[src/rtl/fptd_iter_ctrl_if.sv]
// Control/status bundle between the FPTD iteration scheduler and its frame-level master.
interface fptd_iter_ctrl_if #(
  parameter int ITER_W = 6
);
  logic              start;
  logic [ITER_W-1:0] max_iter;
  logic              early_stop;
  logic              abort;
  logic              out_ready;
  logic              busy;
  logic              load_en;
  logic              init_metrics;
  logic              odd_en;
  logic              even_en;
  logic              decide_en;
  logic              out_valid;
  logic              early_term;
  logic [ITER_W-1:0] iter_count;

  modport master (
    output start, max_iter, early_stop, abort, out_ready,
    input  busy, load_en, init_metrics, odd_en, even_en, decide_en,
           out_valid, early_term, iter_count
  );

  modport slave (
    input  start, max_iter, early_stop, abort, out_ready,
    output busy, load_en, init_metrics, odd_en, even_en, decide_en,
           out_valid, early_term, iter_count
  );
endinterface

[src/rtl/fptd_iter_ctrl.sv]
// Frame sequencer for the FPTD PE array: load, metric init, odd/even half-iterations,
// hard-decision capture and result handshake, with iteration limit, early stop and abort.
module fptd_iter_ctrl #(
  parameter int ITER_W = 6
) (
  input logic            Clock,
  input logic            nReset,
  fptd_iter_ctrl_if.slave bus
);

  localparam logic [2:0] S_IDLE   = 3'd0;
  localparam logic [2:0] S_LOAD   = 3'd1;
  localparam logic [2:0] S_INIT   = 3'd2;
  localparam logic [2:0] S_ODD    = 3'd3;
  localparam logic [2:0] S_EVEN   = 3'd4;
  localparam logic [2:0] S_DECIDE = 3'd5;
  localparam logic [2:0] S_OUTPUT = 3'd6;

  logic [2:0]        state;
  logic [ITER_W-1:0] lim;
  logic [ITER_W-1:0] iter_cnt;
  logic              early_term_r;
  logic              last_iter;

  // lim is never 0 once a frame runs, so lim-1 cannot underflow and the counter stops at lim
  assign last_iter = (iter_cnt == lim - ITER_W'(1));

  always_ff @(posedge Clock or negedge nReset) begin
    if (!nReset) begin
      state        <= S_IDLE;
      lim          <= '0;
      iter_cnt     <= '0;
      early_term_r <= 1'b0;
    end else if (bus.abort && (state != S_IDLE)) begin
      state <= S_IDLE;
    end else begin
      case (state)
        S_IDLE: begin
          if (bus.start) begin
            lim   <= (bus.max_iter == '0) ? ITER_W'(1) : bus.max_iter;
            state <= S_LOAD;
          end
        end
        S_LOAD: begin
          iter_cnt     <= '0;
          early_term_r <= 1'b0;
          state        <= S_INIT;
        end
        S_INIT: state <= S_ODD;
        S_ODD:  state <= S_EVEN;
        S_EVEN: begin
          iter_cnt <= iter_cnt + ITER_W'(1);
          if (last_iter) begin
            state <= S_DECIDE;
          end else if (bus.early_stop) begin
            early_term_r <= 1'b1;
            state        <= S_DECIDE;
          end else begin
            state <= S_ODD;
          end
        end
        S_DECIDE: state <= S_OUTPUT;
        S_OUTPUT: begin
          if (bus.out_ready) state <= S_IDLE;
        end
        default: state <= S_IDLE;
      endcase
    end
  end

  // Every output is a pure decode of registered state
  assign bus.busy         = (state != S_IDLE);
  assign bus.load_en      = (state == S_LOAD);
  assign bus.init_metrics = (state == S_INIT);
  assign bus.odd_en       = (state == S_ODD);
  assign bus.even_en      = (state == S_EVEN);
  assign bus.decide_en    = (state == S_DECIDE);
  assign bus.out_valid    = (state == S_OUTPUT);
  assign bus.early_term   = early_term_r;
  assign bus.iter_count   = iter_cnt;

endmodule

[src/flat_wrapper.sv]
// flat-port wrapper written by rule: the top's interface ports become plain ports
module fptd_iter_ctrl_flat 
#(
  parameter int ITER_W = 6
)
  (Clock, nReset, bus_start, bus_max_iter, bus_early_stop, bus_abort, bus_out_ready, bus_busy, bus_load_en, bus_init_metrics, bus_odd_en, bus_even_en, bus_decide_en, bus_out_valid, bus_early_term, bus_iter_count);
  fptd_iter_ctrl_if #(.ITER_W(ITER_W)) bus_i ();
  input logic Clock;
  input logic nReset;
  input wire logic [$bits(bus_i.start)-1:0] bus_start;
  input wire logic [$bits(bus_i.max_iter)-1:0] bus_max_iter;
  input wire logic [$bits(bus_i.early_stop)-1:0] bus_early_stop;
  input wire logic [$bits(bus_i.abort)-1:0] bus_abort;
  input wire logic [$bits(bus_i.out_ready)-1:0] bus_out_ready;
  output wire logic [$bits(bus_i.busy)-1:0] bus_busy;
  output wire logic [$bits(bus_i.load_en)-1:0] bus_load_en;
  output wire logic [$bits(bus_i.init_metrics)-1:0] bus_init_metrics;
  output wire logic [$bits(bus_i.odd_en)-1:0] bus_odd_en;
  output wire logic [$bits(bus_i.even_en)-1:0] bus_even_en;
  output wire logic [$bits(bus_i.decide_en)-1:0] bus_decide_en;
  output wire logic [$bits(bus_i.out_valid)-1:0] bus_out_valid;
  output wire logic [$bits(bus_i.early_term)-1:0] bus_early_term;
  output wire logic [$bits(bus_i.iter_count)-1:0] bus_iter_count;
  assign bus_i.start = bus_start;
  assign bus_i.max_iter = bus_max_iter;
  assign bus_i.early_stop = bus_early_stop;
  assign bus_i.abort = bus_abort;
  assign bus_i.out_ready = bus_out_ready;
  assign bus_busy = bus_i.busy;
  assign bus_load_en = bus_i.load_en;
  assign bus_init_metrics = bus_i.init_metrics;
  assign bus_odd_en = bus_i.odd_en;
  assign bus_even_en = bus_i.even_en;
  assign bus_decide_en = bus_i.decide_en;
  assign bus_out_valid = bus_i.out_valid;
  assign bus_early_term = bus_i.early_term;
  assign bus_iter_count = bus_i.iter_count;
  fptd_iter_ctrl #(.ITER_W(ITER_W)) u_core (.Clock(Clock), .nReset(nReset), .bus(bus_i));
endmodule
[config.mk]
export PLATFORM = asap7
export DESIGN_NAME = fptd_iter_ctrl_flat
export DESIGN_NICKNAME = d
export VERILOG_FILES = /design/src/rtl/fptd_iter_ctrl_if.sv /design/src/rtl/fptd_iter_ctrl.sv /design/src/flat_wrapper.sv
export SDC_FILE = /design/constraint.sdc
export NUM_CORES = 1
export LEC_CHECK = 0
export BUFFER_PORTS_ARGS = -buffer_cell BUFx2_ASAP7_75t_R
export CORE_MARGIN = 1.2
export CORE_UTILIZATION = 55
export CORNER = BC
export CTS_CLUSTER_DIAMETER = 20
export CTS_CLUSTER_SIZE = 12
export DETAILED_ROUTE_END_ITERATION = 8
export PLACE_DENSITY_LB_ADDON = 0.25
export REMOVE_ABC_BUFFERS = 1
export SLEW_MARGIN = 20
export SYNTH_ARGS = -nofsm -noshare
export SYNTH_HDL_FRONTEND = slang
export SYNTH_SLANG_ARGS = --single-unit
[constraint.sdc]
# times in ps, capacitances in fF
create_clock -name Clock -period 200 [get_ports Clock]
set_input_delay 10 -clock Clock [delete_from_list [all_inputs] [get_ports Clock]]
set_output_delay 10 -clock Clock [all_outputs]
set_load 5 [all_outputs]
# Yosys cells after proc, flatten, opt, wreduce, memory -nomap -nowiden
# Cells that the tools add are included.
# Widths: inputs -> output; s select.
[classes]
add_sub_neg = 2
mul = 0
div = 0
order_cmp = 0
n_eq_ne = 11
shifts = 0
mux = 11
bitwise = 1
n_reduce_logical = 9
[ops]
columns = ["op", "count"]
rows = [
  ["$pmux 3 s7", 1],
  ["$mux 3", 5],
  ["$pmux 6 s2", 1],
  ["$eq 3x3->1 const B", 3],
  ["$add 6x1->6 const B", 1],
  ["$eq 3x2->1 const B", 2],
  ["$eq 6x6->1", 1],
  ["$logic_not 6->1", 1],
  ["$mux 6", 1],
  ["$ne 3x2->1 const B", 2],
  ["$sub 6x1->6 const B", 1],
  ["$ne 2x2->1 const B", 2],
  ["$reduce_and 2->1", 2],
  ["$reduce_and 4->1", 1],
  ["$eq 3x1->1 const B", 1],
  ["$logic_not 3->1", 1],
  ["$reduce_and 3->1", 1],
  ["$reduce_bool 3->1", 1],
  ["$mux 1", 2],
  ["$pmux 1 s2", 1],
  ["$reduce_bool 2->1", 1],
  ["$logic_and 1x1->1", 1],
  ["$not 1->1", 1],
]
[word_totals]
regBits = 16
latch_bits = 0
ram_bits = 0
romBits = 0
inputBits = 12
out_inout_bits = 14
word_cells = 38
memories = 0

# Logic depth before layout (Yosys ltp)
# Gate-level depths: netlist of run 1.
[logic_depth]
word_depth = 5
mapped_depth = 6
mapped_depth_nobuf = 5

# Least setup slack after synthesis of run 1
# No wires, ideal clock.
[synth_timing]
path_type = "register to register"
from = "register u_core.state[1]"
to = "register u_core.iter_cnt[5] (netlist: u_core.bus.iter_count[5])"
setup_time_ps = 14.6
arrival_ps = 179.2
required_time_ps = 185.4
slack_ps = 6.3
stages_incl_launch_ff = 6
n_path_buf = 0
period_less_slack_ps = 193.7
cell_sequence = "DFFASRHQNx1 -> INVx1 -> OR5x1 -> OR4x1 -> XNOR2x1 -> AND2x4"
[synth_via]
elab_chain_cells = 4
elab_cells_between_ends = 8
cone_classes = "eq/ne (2); mux (1); bitwise (1); reduce/logical (4)"
[synth_rtl]
columns = ["element", "line", "text"]
rows = [
  ["from (decl)", "fptd_iter_ctrl.sv:19", "logic [2:0] state;"],
  ["from (signal assigned)", "fptd_iter_ctrl.sv:30", "state <= S_IDLE;"],
  ["from (signal assigned)", "fptd_iter_ctrl.sv:35", "state <= S_IDLE;"],
  ["from (signal assigned)", "fptd_iter_ctrl.sv:41", "state <= S_LOAD;"],
  ["parallel branches: the longest is 4 deep, another holds $eq 3x1->1", "--", ""],
  ["to (signal assigned)", "fptd_iter_ctrl.sv:52", "iter_cnt <= iter_cnt + ITER_W'(1);"],
  ["to (decl)", "fptd_iter_ctrl.sv:21", "logic [ITER_W-1:0] iter_cnt;"],
]
# Parallel ways; which one is timed is not known.
# A chain may end at the register's enable or synchronous reset.

# Worst setup path in the final report of run 1
[layout_timing]
from = "register u_core.state[0]"
to = "register u_core.iter_cnt[5] (netlist: u_core.bus.iter_count[5])"
# Same word-level chain as after synthesis.

==> results of run 1 <==
## power groups by stage
stage / clock network (mW) / logic [mW] / registers, mW
after floorplan: 0 / 0.365 / 0.245
after detailed placement: 0 / 0.499 / 0.230
after global routing: 0.0611 / 0.527 / 0.231
after global placement: 0 / 0.491 / 0.229
final: 0.0565 / 0.507 / 0.227
after CTS: 0.0574 / 0.506 / 0.227
## flip-flops by register name, indices dropped and copies added (netlist names)
signal and flops:
u_core.bus.early_term 1, u_core.lim 6, u_core.state 3, u_core.bus.iter_count 6
## per-layer routing
layer  share of wire  wire, um  vias up
M5             0.055        17        0
M7                 0         0        -
M4              0.10        31       18
M3              0.50       156       89
M2              0.34       105      673
M6                 0         0        0
M1                 -         -      497
## logic make-up after synthesis
| logic type | count (synthesis) |
|---|---|
| and+or+nand+nor | 47 |
| buffers and inverters | 24 |
| AOI/OAI and AO/OA | 20 |
| DFF | 16 |
| other | 1 |
| xor gates and xnor gates | 12 |
## layout make-up
cell class / instances / area, sq um / share of cell area
inverter: 20 / 0.8748 / 0.04211
timing repair buffer: 43 / 3.251 / 0.1565
multi-input combinational: 79 / 8.558 / 0.4119
tie: 16 / 0.6998 / 0.03368
sequential: 16 / 6.065 / 0.2919
clock buffer: 3 / 0.2187 / 0.01053
tap: 38 / 1.108 / 0.05333
## worst register-to-register path: stages, from the launching register on
cell and delay (ps):
DFFASRHQNx1 51, XNOR2x1 21, OR5x1 46, OR4x1 34, XNOR2x1 11, AND2x4 15
## path summary, 6_finish.rpt
kind / from / depth (start not counted) / slack (ps) / endpoint
setup / recovery: u_core.state[0] / 5 / 9 / u_core.bus.iter_count[5]
hold / removal: bus_max_iter[3] / 3 / 2 / u_core.lim[3]
setup reg to reg: u_core.state[0] / 5 / 9 / u_core.bus.iter_count[5]
hold reg to reg: u_core.bus.early_term / 2 / 49 / u_core.bus.early_term
max in group asynchronous: nReset / 3 / 184 / u_core.lim[1]
min in group asynchronous: nReset / 3 / 5 / u_core.bus.iter_count[2]
## what timing repair did
action,in CTS,in global routing
hold endpoints to repair,22,0
hold buffers,10,0
setup endpoints to repair,0,0
gates resized for setup,0,0
## Yosys cell counts
| master | count |
|---|---|
| XNOR2x2 | 6 |
| BUFx2 | 3 |
| NOR2x1 | 6 |
| AND4x1 | 1 |
| AOI21x1 | 3 |
| OAI21x1 | 3 |
| TIEHIx1 | 1 |
| AO32x1 | 2 |
| AND2x2 | 3 |
| BUFx6f | 1 |
| XNOR2x1 | 4 |
| AND3x1 | 11 |
| XOR2x2 | 2 |
| OA21x2 | 3 |
| OR3x1 | 6 |
| OR5x1 | 4 |
| OR4x1 | 6 |
| AO21x1 | 6 |
| NAND3x1 | 1 |
| OA211x2 | 3 |
| DFFASRHQNx1 | 16 |
| AND2x4 | 1 |
| INVx1 | 20 |
| NAND2x1 | 7 |
| OR2x2 | 1 |
## through the flow
stage,util,hold WS (ps),area (sq um)
2_1_floorplan,-,-6.904,16.20
3_3_place_gp,0.7304,16.24,19.83
3_5_place_dp,0.7304,16.25,19.83
4_1_cts,0.7653,1.013,20.78
5_1_grt,0.7653,1.071,20.78
6_report,0.7653,1.798,20.78
==> summary.txt, run 1 <==
Worst setup path
  • Crit path arrival time: around 210 ps
  • Largest stage delay, worst path: around 51 ps
  • Setup Crit Path Kind: reg2reg
  • CP Buf/Inv Count: 0
  • Setup crit start kind: flop
  • Cell mode on critical path: XNOR2x1
  • Top cell family by delay on the critical path: simple AND/OR/NAND/NOR gates
  • CP Data Required Time: 219 ps
  • Critical-path maximum fanout: 5
  • Slowest library cell on the worst path: DFFASRHQNx1
  • CP Capture Type: flop
  • Crit-path cells: XNOR2x1 > OR5x1 > OR4x1 > XNOR2x1 > AND2x4

Clocking
  • CTS Buf Count: 3
  • Clock transition at path regs: 20 ps
  • Clock buffer depth: 2
  • Setup Fix Bufs, Post-CTS: 0
  • Clock sink count: 16
  • CTS tree: built
  • Clock latency on the worst-skew pair: between 30 and 40 ps
  • H-tree Lvls: 1
  • Root Buffer: BUFx2

Detailed routing
  • Vias: 1,277
  • Post-route ant nets: 0
  • Final wirelength: 311 um
  • Pre-Repair DR Iteration Count: 2
  • Iteration-0 DRC Markers: 16
  • DRC: 0
  • Wire per inst: 1.447 um
  • Vias per cell: between 5 and 6

Timing
  • Clock Skew: 2.415 ps
  • Final hold violations: 0
  • Worst Setup Slack, final: 9.048 ps
  • Tmin final: approximately 190 ps
  • Final setup vio count: 0
  • Fmax: 5237 MHz
  • Slew headroom: 0.8410
  • RSZ-0062 raised after global routing: no
  • Final Max Slew Viols: 0
  • TNS Setup: 0 ps
  • Final period util: 0.9548
  • Worst slew pin tran: 50.87 ps

Synthesis
  • Cell taking the most area after synthesis: DFFASRHQNx1
  • Simple-Gate Fraction of Synth Area: 0.2805
  • Adder-cell share of the synthesized area: 0
  • Cell area after synthesis: about 16 sq um
  • Post-synth top area share: 0.3813
  • Avg Inst Size Synth: 0.1326 sq um
  • Seq/Total Area, Yosys: 0.3813
  • Post-synthesis compound-gate area fraction: 0.1329
  • Xor-xnor portion of the synthesized cell area: 0.1247
  • Largest family of logic cells by synthesized area: simple AND/OR/NAND/NOR gates
  • Count of cell types in the netlist: 25
  • Synth warn: 1
  • Number of synthesized register bits: 16
  • Synth top area cells: DFFASRHQNx1, AND3x1, XNOR2x2
  • Mapped Cells: 120

Die
  • Floorplan core area: 27.15 sq um
  • Die Y: a little under 8 um
  • IO Pins: 26
  • Starting Density: 0.5859
  • Die ar.: 60.48 sq um
  • Num rows: 19
  • Die span in x: 7.777 um

Power
  • Power per cell area: 38,050 nW/um^2
  • Leak: 10.81 nW
  • P_sw: 0.3509 mW
  • Sequential power share: 0.287
  • Net Sw Frac: 0.4438
  • Cell Int Power: 0.4397 mW
  • Combinational Power Share: 0.642
  • VDD IR max: 0.01403 V
  • Clk pwr share: 0.072
  • Final Power: 0.7906 mW

Global routing
  • Total track usage: 0.06805
  • Largest net degree at the start of global routing: 17
  • Gr busiest metal: M3
  • M2 Resource Use GR: 0.1331
  • Gr ovfl total: 0
  • GR Layer Usage M4: 0.02431
  • Global-route wire length before repair: 528 um
  • Number of global-route vias before repair: 1,278
  • M3 Use GR: 0.1449

Layout
  • Layout cell share with drive strength beyond 1: 0.3672
  • Post-Layout Cell Count: 215
  • Layout area overhead: 30.61%
  • Most common cell after layout, fill and taps aside: BUFx2
  • Ant. Diodes: 0
  • # nets final: approximately 190
  • Fillers: 163
  • Commonest non-fill, non-tap cells in the layout: BUFx2, INVx1, DFFASRHQNx1, TIEHIx1, AND3x1

Worst hold path
  • HP Class: in2reg

Placed design
  • HPWL after DPL: 248.9 um
  • Pre-CTS setup slack: 12.72 ps
  • Gpl congestion: ~0.54
  • I/O Buffers: 25
  • Placed Cells: 202

Job
  • Max-cap violations: 0

Run status
  • Status: finished, final reports clean
Power figures use the tool's default switching activity.
==> run 2: changes to the inputs <==
--- a/config.mk
+++ b/config.mk
@@ -7,7 +7,7 @@
 export LEC_CHECK = 0
 export BUFFER_PORTS_ARGS = -buffer_cell BUFx2_ASAP7_75t_R
 export CORE_MARGIN = 1.2
-export CORE_UTILIZATION = 55
+export CORE_UTILIZATION = 25
 export CORNER = BC
 export CTS_CLUSTER_DIAMETER = 20
 export CTS_CLUSTER_SIZE = 12
==> run 2 against run 1 <==
Design area is 5.2% higher. Sequential share of layout area shrank 1.4 points. Utilization fell by 40 points. Clock skew hardly changed.
==> summary.txt, run 2 (synthesis gave the netlist of run 1 again) <==
Run status
  • Status: finished, final reports clean

Timing
  • Tmin final: 187.6 ps (-3.315 ps)
  • Hold Slack: 2.258 ps (+0.4603 ps)
  • Final period util: 0.9382 (-0.01657)
  • Worst slew pin tran: 54.20 ps (+3.326 ps)
  • Final setup vio count: 0 (unchanged)
  • Fmax: 5329 MHz (+1.8%)
  • Clock Skew: 2.411 ps (-0.003830 ps)
  • Final hold violations: 0 (unchanged)
  • Final Max Slew Viols: 0 (unchanged)
  • Slew headroom: 0.8306 (-0.01039)
  • RSZ-0062 raised after global routing: no

Clocking
  • Clock transition at path regs: 22 ps (+2 ps)
  • Clock buffer depth: 2 (unchanged)
  • CTS Hold Buffers Added: 10 (unchanged)
  • Clock sink count: 16 (unchanged)
  • H-tree Lvls: 1 (unchanged)
  • Setup Fix Bufs, Post-CTS: 0 (unchanged)
  • CTS resizes: 0 (unchanged)
  • Clock latency on the worst-skew pair: 33 ps (about the same)
  • Root Buffer: BUFx2
  • CTS Buf Count: 3 (unchanged)
  • CTS tree: built

Detailed routing
  • Wire per inst: 1.427 um (-1.4%)
  • Vias per cell: 5.343 (-10%)
  • Iteration-0 DRC Markers: 30 (+14)
  • Post-route ant nets: 0 (unchanged)
  • DR WL M3: 158 um (+1.3%)
  • Final wirelength: 341 um (+9.6%)
  • Pre-Repair DR Iteration Count: 2 (unchanged)
  • Vias: 1,277 (unchanged)
  • WL M4: 27 um (-13%)
  • DRC: 0 (unchanged)
  • M2 WL: 142 um (+35%)

Layout
  • Ant. Diodes: 0 (unchanged)
  • Layout cell share with drive strength beyond 1: 0.3880 (+0.02075)
  • Commonest non-fill, non-tap cells in the layout: BUFx2, INVx1, DFFASRHQNx1, TIEHIx1, AND3x1
  • Most common cell after layout, fill and taps aside: BUFx2
  • Fillers: 291 (+79%)
  • Reg area: 6.065 sq um (unchanged)
  • # nets final: 196 (+2.6%)
  • Post-Layout Cell Count: 239 (+11%)
  • Multi-input logic area: 8.558 sq um (unchanged)
  • Layout area overhead: 37.39%

Placed design
  • HPWL after DPL: 275.3 um (+11%)
  • I/O Buffers: 25 (unchanged)
  • Placed Cells: 221 (+9.4%)
  • Gpl congestion: 0.5233 (-2.3%)

Worst setup path
  • Critical-path maximum fanout: 7 (+2)
  • Setup crit start kind: flop
  • Crit path arrival time: 207 ps (-3 ps)
  • Reg2reg path depth: 6 (+1)
  • R2R setup slack: 12 ps (+3 ps)
  • Reg-to-reg endpoint: u_core.bus.iter_count[3]
  • Worst setup path end: u_core.bus.iter_count[3]
  • CP Launch Point: u_core.state[0]
  • Setup Crit Path Kind: reg2reg
  • Reg-to-reg startpoint: u_core.state[0]
  • CP Capture Type: flop
  • CP Data Required Time: 220 ps (about the same)

Job
  • Max-cap violations: 0 (unchanged)

Global routing
  • Global-route wire length before repair: 542 um (+2.7%)
  • Gr ovfl total: 0 (unchanged)
  • Number of global-route vias before repair: 1,182 (-7.5%)
  • Total track usage: 0.03907 (-0.02898)
  • Largest net degree at the start of global routing: 17 (unchanged)

Die
  • Die span in x: 10.38 um (+33%)
  • Floorplan core area: 59.60 sq um (+120%)
  • Num rows: 28 (+9)
  • IO Pins: 26 (unchanged)
  • Die ar.: 107.7 sq um (+78%)
  • Die Y: 10.38 um (+33%)
  • Starting Density: 0.2669 (-0.3191)

Power
  • Power per cell area: 37,120 nW/um^2 (-2.4%)
  • VDD IR max: 0.006133 V (-56%)
  • Leak: 11.37 nW (+5.2%)

Worst hold path
  • HP Class: in2async
## run 2: cell types whose count changed in the layout (fill, tap and decap cells not counted)
| cell | previous run | this run |
|---|---|---|
| BUFx8 | 0 | 1 |
| BUFx2 | 38 | 42 |
| BUFx3 | 8 | 9 |
## run 2: layout make-up
| cell class | count | share of cell area |
|---|---|---|
| Tie cell | 16 | 0.03202 |
| Inverter | 20 | 0.04003 |
| Clock buffer | 4 | 0.01801 |
| Timing Repair Buffer | 48 | 0.1661 |
| Tap cell | 56 | 0.07472 |
| Multi-Input combinational cell | 79 | 0.3916 |
| Sequential cell | 16 | 0.2775 |
## run 2: worst min-delay path by stage
stage	end	start	slack, ps	cells after the start
after global placement	u_core.bus.iter_count[0]	nReset	17	1
after detailed placement	u_core.bus.iter_count[0]	nReset	17	1
final	u_core.bus.iter_count[0]	nReset	2	3
after CTS	u_core.lim[3]	bus_max_iter[3]	0.09	3
after floorplan	u_core.bus.early_term	nReset	-7	0
after global routing	u_core.bus.iter_count[0]	nReset	2	3
## run 2: worst max-delay path: stages, from the launching register on
cell and delay [ps]:
DFFASRHQNx1 49, BUFx3 21, INVx1 9, OR3x1 28, OR2x2 24, OR5x1 36, OAI21x1 7
## run 2: per-layer routing
metal / vias to the layer above / global-route usage / share of wire
M2: 696 / 0.09064 / 0.42
M4: 12 / 0.01479 / 0.079
M6: 0 / 0 / 0
M1: 508 / - / -
M5: 0 / 0.01494 / 0.035
M3: 61 / 0.07084 / 0.46
M7: - / 0 / 0
## run 2: per-stage QoR
| step | cell area [sq um] | TNS (ps) | power (mW) | setup WS, ps | utilization |
|---|---|---|---|---|---|
| 5_1_grt | 21.86 | 0 | 0.8449 | 7.430 | 0.3667 |
| 3_5_place_dp | 20.44 | 0 | 0.7255 | 14.00 | 0.3430 |
| 3_3_place_gp | 20.44 | 0 | 0.7235 | 14.43 | 0.3430 |
| 2_1_floorplan | 16.20 | -5.275 | 0.6097 | -5.275 | - |
| 6_report | 21.86 | 0 | 0.8113 | 12.36 | 0.3667 |
| 4_1_cts | 21.56 | 0 | 0.8149 | 11.66 | 0.3618 |
## run 2: power by group
part           leakage (nW)  internal [mW]  switching (mW)
Combinational          9.35          0.251           0.252
Sequential             1.74          0.167          0.0598
Clock                 0.283         0.0427          0.0396
Total                  11.4          0.460           0.351
